===== src/rtl/bitwise_if.sv =====
// Operand/result handshake bundle for bitwise_pipe.
// Flag signals zr/ng exist only when BITWISE_FLAGS_EN is defined.
interface bitwise_if #(
    parameter int WIDTH = 16
);
    logic             in_valid;
    logic             in_ready;
    logic [2:0]       op;
    logic [WIDTH-1:0] a;
    logic [WIDTH-1:0] b;
    logic             out_valid;
    logic             out_ready;
    logic [WIDTH-1:0] out;
`ifdef BITWISE_FLAGS_EN
    logic             zr;
    logic             ng;

    modport master (
        output in_valid, op, a, b, out_ready,
        input  in_ready, out_valid, out, zr, ng
    );
    modport slave (
        input  in_valid, op, a, b, out_ready,
        output in_ready, out_valid, out, zr, ng
    );
`else
    modport master (
        output in_valid, op, a, b, out_ready,
        input  in_ready, out_valid, out
    );
    modport slave (
        input  in_valid, op, a, b, out_ready,
        output in_ready, out_valid, out
    );
`endif
endinterface


===== src/rtl/bitwise_pipe.sv =====
// WIDTH-bit bitwise logic unit feeding a DEPTH-entry output FIFO with a delivered-result counter.
// Optional macro BITWISE_FLAGS_EN adds per-entry zero (zr) and negative (ng) flags.
module bitwise_pipe #(
    parameter int WIDTH = 16,
    parameter int DEPTH = 2,
    parameter int CNT_W = 16
) (
    input  logic             clk,
    input  logic             rst_n,
    bitwise_if.slave         bus,
    output logic [CNT_W-1:0] done_cnt
);
    localparam int PW = (DEPTH > 1) ? $clog2(DEPTH) : 1;
    localparam int CW = $clog2(DEPTH + 1);
    localparam logic [CW-1:0] FULL = CW'(DEPTH);

    logic [WIDTH-1:0] mem_data [DEPTH];
    logic [WIDTH-1:0] last_data;
    logic [WIDTH-1:0] result;
    logic [PW-1:0]    wr_ptr;
    logic [PW-1:0]    rd_ptr;
    logic [CW-1:0]    count;
    logic             push;
    logic             pop;

    always_comb begin
        result = '0;
        unique case (bus.op)
            3'b000: result = ~bus.a;
            3'b001: result = bus.a & bus.b;
            3'b010: result = bus.a | bus.b;
            3'b011: result = bus.a ^ bus.b;
            3'b100: result = ~(bus.a & bus.b);
            3'b101: result = ~(bus.a | bus.b);
            3'b110: result = ~(bus.a ^ bus.b);
            3'b111: result = bus.a;
            default: result = '0;
        endcase
    end

    // in_ready depends on registered count only, so a full FIFO refuses a push even during a pop
    assign bus.in_ready  = (count != FULL);
    assign bus.out_valid = (count != '0);
    assign push          = bus.in_valid & bus.in_ready;
    assign pop           = bus.out_valid & bus.out_ready;

    // last_data holds the most recently delivered result so out is stable while empty
    assign bus.out = bus.out_valid ? mem_data[rd_ptr] : last_data;

    always_ff @(posedge clk) begin
        if (push) begin
            mem_data[wr_ptr] <= result;
        end
    end

    always_ff @(posedge clk) begin
        if (!rst_n) begin
            wr_ptr    <= '0;
            rd_ptr    <= '0;
            count     <= '0;
            last_data <= '0;
            done_cnt  <= '0;
        end else begin
            if (push) begin
                wr_ptr <= wr_ptr + 1'b1;
            end
            if (pop) begin
                last_data <= mem_data[rd_ptr];
                rd_ptr    <= rd_ptr + 1'b1;
                done_cnt  <= done_cnt + 1'b1;
            end
            case ({push, pop})
                2'b10:   count <= count + 1'b1;
                2'b01:   count <= count - 1'b1;
                default: count <= count;
            endcase
        end
    end

`ifdef BITWISE_FLAGS_EN
    logic mem_zr [DEPTH];
    logic mem_ng [DEPTH];
    logic last_zr;
    logic last_ng;

    always_ff @(posedge clk) begin
        if (push) begin
            mem_zr[wr_ptr] <= (result == '0);
            mem_ng[wr_ptr] <= result[WIDTH-1];
        end
    end

    always_ff @(posedge clk) begin
        if (!rst_n) begin
            last_zr <= 1'b1;
            last_ng <= 1'b0;
        end else if (pop) begin
            last_zr <= mem_zr[rd_ptr];
            last_ng <= mem_ng[rd_ptr];
        end
    end

    assign bus.zr = bus.out_valid ? mem_zr[rd_ptr] : last_zr;
    assign bus.ng = bus.out_valid ? mem_ng[rd_ptr] : last_ng;
`endif
endmodule


===== src/flat_wrapper.sv =====
// flat-port wrapper written by rule: the top's interface ports become plain ports
module bitwise_pipe_flat 
#(
    parameter int WIDTH = 16,
    parameter int DEPTH = 2,
    parameter int CNT_W = 16
)
  (clk, rst_n, done_cnt, bus_in_valid, bus_op, bus_a, bus_b, bus_out_ready, bus_in_ready, bus_out_valid, bus_out);
  bitwise_if #(.WIDTH(WIDTH)) bus_i ();
  input  logic clk;
  input  logic rst_n;
  output logic [CNT_W-1:0] done_cnt;
  input wire logic [$bits(bus_i.in_valid)-1:0] bus_in_valid;
  input wire logic [$bits(bus_i.op)-1:0] bus_op;
  input wire logic [$bits(bus_i.a)-1:0] bus_a;
  input wire logic [$bits(bus_i.b)-1:0] bus_b;
  input wire logic [$bits(bus_i.out_ready)-1:0] bus_out_ready;
  output wire logic [$bits(bus_i.in_ready)-1:0] bus_in_ready;
  output wire logic [$bits(bus_i.out_valid)-1:0] bus_out_valid;
  output wire logic [$bits(bus_i.out)-1:0] bus_out;
  assign bus_i.in_valid = bus_in_valid;
  assign bus_i.op = bus_op;
  assign bus_i.a = bus_a;
  assign bus_i.b = bus_b;
  assign bus_i.out_ready = bus_out_ready;
  assign bus_in_ready = bus_i.in_ready;
  assign bus_out_valid = bus_i.out_valid;
  assign bus_out = bus_i.out;
  bitwise_pipe #(.WIDTH(WIDTH), .DEPTH(DEPTH), .CNT_W(CNT_W)) u_core (.clk(clk), .rst_n(rst_n), .bus(bus_i), .done_cnt(done_cnt));
endmodule

===== config.mk =====
export PLATFORM = asap7
export DESIGN_NAME = bitwise_pipe_flat
export DESIGN_NICKNAME = d
export VERILOG_FILES = /design/src/rtl/bitwise_if.sv /design/src/rtl/bitwise_pipe.sv /design/src/flat_wrapper.sv
export SDC_FILE = /design/constraint.sdc
export NUM_CORES = 1
export LEC_CHECK = 0
export CELL_PAD_IN_SITES_DETAIL_PLACEMENT = 2
export CELL_PAD_IN_SITES_GLOBAL_PLACEMENT = 2
export CORE_UTILIZATION = 25
export CORNER = BC
export CTS_BUF_LIST = BUFx8_ASAP7_75t_R BUFx16f_ASAP7_75t_R
export DETAILED_ROUTE_END_ITERATION = 12
export DONT_BUFFER_PORTS = 1
export PLACE_DENSITY_LB_ADDON = 0.3
export SYNTH_ARGS = -nofsm -noshare
export SYNTH_HDL_FRONTEND = slang
export SYNTH_SLANG_ARGS = --single-unit
export TNS_END_PERCENT = 1

===== constraint.sdc =====
# times in ps, capacitances in fF
create_clock -name clk -period 210 [get_ports clk]
set_clock_uncertainty 20 [all_clocks]
set_input_delay 63 -clock clk [delete_from_list [all_inputs] [get_ports clk]]
set_output_delay 63 -clock clk [all_outputs]
set_load 2 [all_outputs]

Word level (Yosys, flattened, before mapping)
Memories as Yosys holds them, arrays and structs flattened. A register that Yosys moved wholly into a read port is not among the register bits.
Cells that the tools add are included.
{"block": "word_totals", "ff_bits": 36, "latchBits": 0, "mem_bits_rw": 32, "romBits": 0, "out_inout_bits": 34, "elab_cells": 40, "n_memories": 1}
{"block": "op_classes", "add_sub_neg": 5, "multipliers": 0, "div": 0, "magnitude_cmp": 0, "n_eq_ne": 10, "shifts": 0, "muxes": 7, "bitwise_logic": 9, "reduce_logical": 3}
{"memory": "u_core.mem_data", "depth": 2, "width": 16, "rd": 1, "rd_clocked_by_memory_dff": 1, "write_ports": 1, "line": "bitwise_pipe.sv:17", "rtl": "logic [WIDTH-1:0] mem_data [DEPTH];"}
{"cell": "one-hot mux 16 bit (8 select lines)", "count": 1}
{"cell": "NOT 16 bit", "count": 4}
{"cell": "adder 16 x 1 -> 16 bit (second input constant)", "count": 1}
{"cell": "AND 16 bit", "count": 1}
{"cell": "2-to-1 mux 16 bit", "count": 1}
{"cell": "bitwise OR 16 bit", "count": 1}
{"cell": "bitwise XOR 16 bit", "count": 1}
{"cell": "== test 3 bit (second input constant)", "count": 4}
{"cell": "== test 3 x 2 -> 1 bit (second input constant)", "count": 2}
{"cell": "2-to-1 mux 1 bit", "count": 4}
{"cell": "one-hot mux 2 bit (2 select lines)", "count": 1}
{"cell": "nonzero test 2 bit", "count": 2}
{"cell": "== test 3 x 1 -> 1 bit (second input constant)", "count": 1}
{"cell": "logical NOT 3 bit", "count": 1}
{"cell": "adder 1 bit (second input constant)", "count": 2}
{"cell": "adder 2 x 1 -> 2 bit (second input constant)", "count": 1}
{"cell": "AND 1 bit", "count": 2}
{"cell": "== test 2 x 1 -> 1 bit (second input constant)", "count": 1}
{"cell": "== test 2 bit (second input constant)", "count": 1}
{"cell": "inequality test 2 bit (second input constant)", "count": 1}
{"cell": "subtractor 2 x 1 -> 2 bit (second input constant)", "count": 1}

Logic depth before layout (Yosys ltp)
Gate-level depths: netlist (run 1).
{"block": "depth", "depth_word": 4, "depth_mapped": 7, "ltp_nobuf": 6}

Least setup slack after synthesis (run 1)
OpenSTA, ideal clock, no wires.
{"block": "synth_path", "path_type": "input-to-reg", "from": "input port bus_op[2]", "to": "memory u_core.mem_data[0][2]", "setup_time_ps": 15.0, "arrival_time_ps": 193.0, "required_ps": 175.0, "slack_ps": -18.1, "path_stages": 7, "n_path_buf": 3, "path_cell_list": "BUFx2 > BUFx2 > BUFx2 > NAND2x1 > AO21x1 > OA211x2 > OA21x2"}
{"block": "synth_via", "elab_chain_len": 2, "word_cells_on_any_way": 9, "classes_between": "7 x eq/ne; 1 x mux; 1 x reduce/logical"}
{"element": "start, declared", "line": "flat_wrapper.sv:14", "rtl": "input wire logic [$bits(bus_i.op)-1:0] bus_op;"}
{"element": "== test 3 bit (tied with other cells)", "line": "bitwise_pipe.sv:28", "rtl": "unique case (bus.op)"}
{"element": "one-hot mux 16 bit (8 select lines) (*)", "line": "bitwise_pipe.sv:28"}
{"element": "end, declared", "line": "bitwise_pipe.sv:17"}
Every way passes the cells marked *; elsewhere a longest branch is shown, timed or not.

==> results of run 1 <==
cell type report:
| class | count | area share |
|---|---|---|
| Tap cell | 122 | 0.0466 |
| Timing Repair Buffer | 33 | 0.0506 |
| Inverter | 72 | 0.0429 |
| Sequential cell | 69 | 0.263 |
| Multi-Input combinational cell | 439 | 0.566 |
| Clock buffer | 10 | 0.0248 |
| Clock inverter | 5 | 0.00515 |
cell families after synthesis:
| family | share of synthesized area |
|---|---|
| flip-flops | 0.289 |
| buffers and inverters | 0.0938 |
| XOR/XNOR | 0.0170 |
| AO/OA/AOI/OAI | 0.304 |
| AND/OR/NAND/NOR | 0.296 |
worst max-delay path by stage:
stage,startpoint,end
floorplan,u_core.count[1]$_SDFFE_PN0P_,u_core.done_cnt[15]$_SDFFE_PN0P_
global placement,bus_out_ready,u_core.done_cnt[14]$_SDFFE_PN0P_
detailed placement,bus_out_ready,u_core.done_cnt[14]$_SDFFE_PN0P_
CTS,flop,bus_out[11]
global route,flop,bus_out[4]
finish,flop,bus_out[11]
per-layer routing:
metal	up-vias	GRT usage
M1	2140	-
M4	44	0.0227
M6	0	0
M3	151	0.114
M5	0	0.0163
M7	-	0
M2	2842	0.137
power breakdown:
part | leakage [nW] | switching [W] | internal, W
clock network | 1.97 | 0.000205 | 0.000249
logic | 34.5 | 0.000206 | 0.000252
registers | 10.8 | 0.0000547 | 0.000605
metrics by stage:
stage	setup slack [ps]	utilization	power [W]	TNS, ps
after floorplan	-4.28	-	0.00109	-141
after global placement	-9.91	0.267	0.00111	-48.1
after detailed placement	-10.4	0.267	0.00112	-58.5
after CTS	-40.1	0.278	0.00158	-637
after global routing	-44.3	0.279	0.00163	-723
final	-40.0	0.279	0.00157	-624
layout by cell type (no fill, tap or decap), drive strengths merged:
master / netlist / routed
OR2: 3 / 3
DFFHQN: 69 / 69
AO221: 16 / 16
NOR2: 49 / 49
BUF: 45 / 43
AOI211: 1 / 1
OR3: 40 / 40
OR4: 7 / 7
AND3: 10 / 10
OAI21: 5 / 5
XNOR2: 6 / 6
AO21: 83 / 83
NAND2: 89 / 89
INV: 72 / 77
AND2: 10 / 10
AND4: 16 / 16
OA21: 50 / 50
NAND3: 2 / 2
XOR2: 1 / 1
OA211: 49 / 49
OR5: 2 / 2
registers in the layout, indices dropped and copies added, names as in the netlist, named ones only:
| register | flops |
|---|---|
| u_core.last_data | 16 |
| u_core.mem_data | 32 |
| u_core.done_cnt | 16 |
| u_core.wr_ptr | 1 |
| u_core.count | 2 |
| u_core.rd_ptr | 1 |
worst max-delay path, delay by kind of cell, from the launching register on:
family / cells / cell delay [ps]
simple gates: 1 / 15
buf+inv: 1 / 23
compound gates: 2 / 37
flops: 1 / 38
repair_timing:
item	4_1_cts	5_1_grt
setup endpoints to repair	18	40
gates resized for setup	13	12
gates cloned	2	0
setup buffers	1	0
pin swaps	9	1
hold buffers	0	0
==> qor.csv, run 1 <==
metric;value;unit
Mapped Cells;625;
flop2flop setup slack;6;ps
antenna cell count;0;
row count;61;
Hold WS;3.78;ps
Worst setup SP type;flop;
core area;274;sq um
reg2reg path depth;8;
Final Max Tran Viols;0;
Worst path max stage delay;38;ps
TritonCTS clock tree;done;
sequential area share after synthesis;0.289;
Least-Margin Pin Slew;103;ps
top-count cell post-synth;NAND2x1;
width of the die;18.7;um
worst min path class;primary input to flop;
Synth top area share;0.289;
DP Area;73.2;sq um
Starting Density;0.254;
CP endpoint kind;output port;
port bufs;0;
M4 routed WL;114;um
Final min period;250;ps
GP Congestion;0.508;
Die Ht;18.7;um
P&R area growth vs syn;9.74;%
WL M2;749;um
via count of the first global-routing pass;5309;
Hold Crit Depth;1;
Starting DRT DRC Count;145;
fin nets;663;
ratio of cells with drive above 1 in the final layout;0.295;
Final Worst Setup Slack;-40.0;ps
Final HPWL DP;1240;um
r2r endpoint;u_core.mem_data[1][9]$_DFFE_PP_;
TritonCTS Sinks;69;
fin area;76.4;sq um
setup violators final;18;
syn nets;664;
crit path DAT;167;ps
Reg area;20.1;sq um
Syn. warnings;1;
Fmax;4000;MHz
peak fanout along the critical path;32;
Layout fillers;1474;
Final Hold Vio Count;0;
max cap viols;0;
DRC Markers;0;
min-delay src;rst_n;
Leak;47.2;nW
critical path class;flop to output port;
Via Count;5177;
clock root cell;BUFx8;
Clock Path Buffers;2;
I/O pin cnt;73;
grt total ovfl;0;
Cell Pwr Density;20600;mW/mm^2
syn avg cell area;0.111;sq um
Total GRT Usage;0.0593;
RR Startpoint;u_core.count[1]$_SDFFE_PN0P_;
drt total wl;1690;um
status;finished with violations;
Seq cells post-synth;69;
unrepaired setup endpoints after global routing;yes;
worst path cell trace;BUFx10 -> NAND2x2 -> OA21x2 -> AO21x1;
Routed Antenna Nets;0;
async set-or-reset flop fraction in the synthesized netlist;0;
Critical-path top delay cell;DFFHQNx1;
largest net degree at the start of global routing;98;
area leader, netlist;DFFHQNx1;
ys flop type;DFFHQNx1;
final cycle utilization of the critical path;1.19;
die area;349;sq um
Hold EP;u_core.done_cnt[1]$_SDFFE_PN0P_;
Peak VDD IR;0.00690;V
Clock Pin Slew Worst Setup and Hold Paths;13;ps
placed insts;732;
vias per cell;6.90;
1st-pass router iterations;4;
top cells by area, synth;DFFHQNx1 (29%), NAND2x1 (11%), AO21x1 (10%);
slew margin rel.;0.677;
Max Used Layer;M5;
WL/cell;2.25;um
Netlist cell types;28;
H-Tree Depth;3;
CTS buffer count;9;
failing checks;negative setup slack;
M3 Wirelength;763;um
top post-synthesis cells by count;NAND2x1 (89), AO21x1 (83), INVx1 (71), DFFHQNx1 (69), OA21x2 (50);
Skew-Pair Late Insertion Delay;41;ps
footprint of the multi-input gates;43.3;sq um
fin cells;750;
worst path required time;127;ps
area of the mapped netlist;69.6;sq um
first-pass GRT wire length;2650;um
Power figures use the tool's default switching activity.
==> inputs of run 2 (changes only) <==
--- a/config.mk
+++ b/config.mk
@@ -5,13 +5,13 @@
 export SDC_FILE = /design/constraint.sdc
 export NUM_CORES = 1
 export LEC_CHECK = 0
+export BUFFER_PORTS_ARGS = -buffer_cell BUFx4_ASAP7_75t_R
 export CELL_PAD_IN_SITES_DETAIL_PLACEMENT = 2
 export CELL_PAD_IN_SITES_GLOBAL_PLACEMENT = 2
 export CORE_UTILIZATION = 25
 export CORNER = BC
 export CTS_BUF_LIST = BUFx8_ASAP7_75t_R BUFx16f_ASAP7_75t_R
 export DETAILED_ROUTE_END_ITERATION = 12
-export DONT_BUFFER_PORTS = 1
 export PLACE_DENSITY_LB_ADDON = 0.3
 export SYNTH_ARGS = -nofsm -noshare
 export SYNTH_HDL_FRONTEND = slang
==> qor.csv, run 2 (synthesized netlist as in run 1, its figures left out) <==
metric;value;unit
crit path DAT;172;ps
setup violators final;29;
grt total ovfl;0;
Final min period;255;ps
switching power as a share of total power;0.296;
GP Congestion;0.522;
DRC Markers;0;
1st-pass router iterations;4;
width of the die;18.7;um
I/O pin cnt;73;
Worst path max stage delay;43;ps
placed insts;830;
P&R area growth vs syn;25.8;%
Routed Antenna Nets;0;
fin area;87.6;sq um
unrepaired setup endpoints after global routing;yes;
Die Ht;18.7;um
Net Switching;0.000505;W
Clock power frac;0.267;
setup TNS;-930;ps
DP Area;83.6;sq um
combinational share of power;0.346;
flop2flop setup slack;-20;ps
Final Hold Vio Count;0;
failing checks;negative setup slack;
Worst setup SP type;flop;
via count of the first global-routing pass;5819;
largest net degree at the start of global routing;38;
max FFs per register;32;
Final Worst Setup Slack;-44.8;ps
Peak VDD IR;0.00544;V
reg2reg path depth;7;
Via Count;5615;
TritonCTS clock tree;done;
Clock Pin Slew Worst Setup and Hold Paths;11;ps
die area;349;sq um
Starting DRT DRC Count;100;
vias per cell;6.61;
Hold EP;u_core.mem_data[1][0]$_DFFE_PP_;
Hold Crit Depth;2;
Skew-Pair Late Insertion Delay;41;ps
antenna cell count;0;
status;finished with violations;
Cell Pwr Density;19500;mW/mm^2
WL/cell;2.02;um
max cap viols;0;
CP endpoint kind;output port;
min-delay src;u_core.mem_data[1][0]$_DFFE_PP_;
CTS buffer count;9;
r2r endpoint;u_core.done_cnt[14]$_SDFFE_PN0P_;
worst path required time;127;ps
Fmax;3930;MHz
fin nets;763;
largest registers in the final layout;u_core.mem_data (32), u_core.done_cnt (16), u_core.last_data (16);
Clock Path Buffers;2;
core area;274;sq um
Total GRT Usage;0.0608;
slew margin rel.;0.777;
critical path class;flop to output port;
port bufs;72;
Most flops, register;u_core.mem_data;
fin cells;850;
Critical-path top delay cell;DFFHQNx2;
sequential power share;0.387;
worst path cell trace;AND2x4 -> INVx6 -> BUFx12f -> NOR2x1 -> AO21x1 -> BUFx4f;
Tot Pwr;0.00170;W
H-Tree Depth;3;
TritonCTS Sinks;69;
final cycle utilization of the critical path;1.21;
Layout fillers;1559;
Leak;57.3;nW
Final Max Tran Viols;0;
row count;61;
Starting Density;0.254;
worst min path class;flop to flop;
RR Startpoint;u_core.count[1]$_SDFFE_PN0P_;
peak fanout along the critical path;7;
most frequent cells in the layout;NAND2x1 (88), AO21x1 (83), DFFHQNx1 (67), INVx1 (63), BUFx4 (54);
clock root cell;BUFx8;
first-pass GRT wire length;2770;um
Final HPWL DP;1360;um
Least-Margin Pin Slew;71.3;ps
ratio of cells with drive above 1 in the final layout;0.391;
most common cell after layout, fill and taps aside;NAND2x1;
P_int;0.00120;W
drt total wl;1720;um
Util after Layout;0.320;
## run 2: cell count changes in the layout (fill, tap and decap cells not counted), sizes merged
cell and change:
INV -1, BUF +101
## run 2: per-stage QoR
| step | hold slack [ps] | setup WS, ps |
|---|---|---|
| floorplan | 24.1 | -4.28 |
| global placement | 25.0 | -27.6 |
| detailed placement | 25.2 | -29.2 |
| CTS | 25.8 | -47.9 |
| global route | 26.8 | -53.5 |
| finish | 25.5 | -44.8 |
## run 2: final cells by class
class                      count  area [sq um]  share of cell area
multi-input combinational    439          43.3               0.495
sequential                    69          20.1               0.230
inverter                      72          3.37              0.0385
tap                          122          3.56              0.0406
clock inverter                 4         0.248             0.00283
clock buffer                  11          2.07              0.0236
timing repair buffer         133          14.9               0.170
## run 2: repair_timing
action / CTS / global route
gates cloned: 2 / 0
pin swaps: 8 / 6
endpoints found under the hold margin: 0 / 0
resized for setup: 19 / 24
setup endpoints to repair: 24 / 38
hold buffers: 0 / 0
setup buffers: 2 / 1
## run 2: worst max path at each step
stage / from / endpoint / slack (ps) / cells past startpoint
floorplan: u_core.count[1]$_SDFFE_PN0P_ / u_core.done_cnt[15]$_SDFFE_PN0P_ / -4 / 6
global placement: bus_out_ready / u_core.done_cnt[14]$_SDFFE_PN0P_ / -28 / 6
detailed placement: bus_out_ready / u_core.done_cnt[14]$_SDFFE_PN0P_ / -29 / 6
CTS: flop / bus_out[11] / -48 / 5
global route: u_core.count[1]$_SDFFE_PN0P_ / bus_out[2] / -53 / 6
finish: u_core.count[1]$_SDFFE_PN0P_ / bus_out[4] / -45 / 6
## run 2: power groups by stage
stage / clock network [W] / registers (W) / logic [W]
final: 0.000455 / 0.000659 / 0.000590
after global placement: 0 / 0.000673 / 0.000561
after detailed placement: 0 / 0.000674 / 0.000573
after floorplan: 0 / 0.000671 / 0.000417
after global routing: 0.000477 / 0.000664 / 0.000621
after CTS: 0.000461 / 0.000660 / 0.000583
## run 2: routing by layer
layer  routed length [um]  track usage  vias to the layer above
M7                      0            0                        -
M1                      -            -                     2342
M4                     70       0.0138                       44
M6                      0            0                        0
M5                     52       0.0172                        0
M3                    816        0.125                      156
M2                    779        0.139                     3073
## run 2: critical path, delay by kind of cell (launching register included)
family                 cells  cell delay, ps
DFF                        1              43
buffers and inverters      3              39
and+or+nand+nor            2              26
AOI/OAI and AO/OA          1              18
==> inputs of run 3 (changes only) <==
--- a/config.mk
+++ b/config.mk
@@ -13,6 +13,7 @@
 export CTS_BUF_LIST = BUFx8_ASAP7_75t_R BUFx16f_ASAP7_75t_R
 export DETAILED_ROUTE_END_ITERATION = 12
 export PLACE_DENSITY_LB_ADDON = 0.3
+export SETUP_SLACK_MARGIN = 15.0
 export SYNTH_ARGS = -nofsm -noshare
 export SYNTH_HDL_FRONTEND = slang
 export SYNTH_SLANG_ARGS = --single-unit
==> qor.csv, run 3 (synthesized netlist as in run 1, its figures left out) <==
metric;value;unit
status;finished with violations;
failing checks;negative setup slack;
r2r endpoint;u_core.done_cnt[14]$_SDFFE_PN0P_;
Clock Path Buffers;2;
kind of cell adding the most delay to the critical path;flip-flops;
WL M2;783;um
Hold Crit Depth;2;
via count of the first global-routing pass;5824;
CTS buffer count;9;
Starting DRT DRC Count;115;
worst path cell trace;AND2x4 -> INVx6 -> BUFx12f -> NOR2x1 -> AO21x1 -> BUFx4f;
worst min path class;flop to flop;
fin area;88.4;sq um
ratio of cells with drive above 1 in the final layout;0.398;
Starting Density;0.254;
DRC Markers;0;
peak fanout along the critical path;7;
width of the die;18.7;um
largest net degree at the start of global routing;38;
Die Ht;18.7;um
Clock Pin Slew Worst Setup and Hold Paths;12;ps
WL/cell;2.03;um
Worst setup SP type;flop;
Total GRT Usage;0.0608;
unrepaired setup endpoints after global routing;yes;
reg2reg path depth;7;
Critical-path top delay cell;DFFHQNx2;
Worst path max stage delay;44;ps
drt total wl;1720;um
core area;274;sq um
Util after Layout;0.323;
Cell Pwr Density;19300;mW/mm^2
Most flops, register;u_core.mem_data;
Via Count;5661;
fin nets;763;
crit path DAT;173;ps
port bufs;72;
Final min period;256;ps
grt total ovfl;0;
footprint of the multi-input gates;43.3;sq um
Final Hold Vio Count;0;
CP endpoint kind;output port;
TritonCTS Sinks;69;
M4 routed WL;66;um
TritonCTS clock tree;done;
antenna cell count;0;
Final HPWL DP;1360;um
Reg area;20.2;sq um
GP Congestion;0.522;
M3 Wirelength;826;um
Skew-Pair Late Insertion Delay;41;ps
worst path required time;127;ps
Fmax;3910;MHz
slew margin rel.;0.767;
first-pass GRT wire length;2770;um
1st-pass router iterations;4;
Layout fillers;1551;
min-delay src;u_core.mem_data[1][0]$_DFFE_PP_;
final cycle utilization of the critical path;1.22;
Peak VDD IR;0.00544;V
DP Area;83.6;sq um
most common cell after layout, fill and taps aside;NAND2x1;
most frequent cells in the layout;NAND2x1 (88), AO21x1 (83), DFFHQNx1 (66), INVx1 (59), OA21x2 (50);
vias per cell;6.66;
# hold bufs at CTS;0;
RR Startpoint;u_core.count[1]$_SDFFE_PN0P_;
largest registers in the final layout;u_core.mem_data (32), u_core.done_cnt (16), u_core.last_data (16);
Hold EP;u_core.mem_data[1][0]$_DFFE_PP_;
WP buf/inv;3;
Least-Margin Pin Slew;74.5;ps
flop2flop setup slack;-20;ps
row count;61;
setup violators final;29;
clock root cell;BUFx8;
critical path class;flop to output port;
max FFs per register;32;
Routed Antenna Nets;0;
Final Worst Setup Slack;-45.7;ps
H-Tree Depth;3;
I/O pin cnt;73;
P&R area growth vs syn;27.0;%
Final Max Tran Viols;0;
max cap viols;0;
Leak;59.0;nW
die area;349;sq um
Levels on crit path;6;
==> run 3: cell count changes in the layout (fill, tap and decap cells not counted) <==
cell      change
DFFHQNx2      +1
BUFx12f       +1
BUFx4        -13
BUFx4f        +3
INVx1         -4
DFFHQNx1      -1
INVx3         +1
INVx2         +3
BUFx6f       +12
BUFx3         -3
==> run 3: worst max-delay path by stage <==
stage	slack, ps	startpoint	end
after floorplan	-4	u_core.count[1]$_SDFFE_PN0P_	u_core.done_cnt[15]$_SDFFE_PN0P_
after detailed placement	-29	bus_out_ready	u_core.done_cnt[14]$_SDFFE_PN0P_
after CTS	-48	flop	bus_out[11]
after global placement	-28	bus_out_ready	u_core.done_cnt[14]$_SDFFE_PN0P_
final	-46	u_core.count[1]$_SDFFE_PN0P_	bus_out[10]
after global routing	-53	u_core.count[1]$_SDFFE_PN0P_	bus_out[2]
==> run 3: what timing repair did <==
| action | CTS | global route |
|---|---|---|
| cloned | 2 | 0 |
| hold endpoints to repair | 0 | 0 |
| pin swaps | 13 | 7 |
| setup endpoints to repair | 61 | 91 |
| gates resized for setup | 46 | 32 |
| setup buffers | 2 | 1 |
==> run 3: where the power goes <==
part           leakage [nW]  internal (W)  switching [W]
combinational          46.1      0.000333       0.000262
sequential             10.9      0.000606      0.0000538
clock                  2.00      0.000264       0.000191
total                  59.0       0.00120       0.000507
==> run 3: final cells by class <==
class,instances,area share
multi-input combinational,439,0.490
sequential,69,0.228
timing repair buffer,133,0.177
tap,122,0.0402
inverter,72,0.0389
clock buffer,11,0.0234
clock inverter,4,0.00280
==> run 3: layer usage <==
layer  part of all wire  vias to the layer above  global-route usage
M6                    0                        0                   0
M1                    -                     2342                   -
M4                0.038                       43              0.0136
M7                    0                        -                   0
M5                0.027                        0              0.0174
M2                 0.45                     3120               0.140
M3                 0.48                      156               0.125
==> run 3: per-stage QoR <==
stage | worst slack (ps) | setup TNS [ps] | total power [W] | hold WS (ps) | std cells
after floorplan | -4.28 | -141 | 0.00109 | 24.1 | 625
after global placement | -27.6 | -806 | 0.00123 | 25.0 | 830
after global routing | -53.4 | -1126 | 0.00177 | 26.8 | 850
final | -45.7 | -952 | 0.00171 | 25.6 | 850
after detailed placement | -29.2 | -883 | 0.00125 | 25.2 | 830
after CTS | -47.9 | -801 | 0.00171 | 25.8 | 849
==> run 3: worst register-to-register path, stage by stage, from the launching register on <==
cell	delay [ps]
DFFHQNx2	44
AND2x4	20
BUFx3	13
BUFx3	12
OR4x2	41
OR4x2	41
OAI21x1	11
OA211x2	20
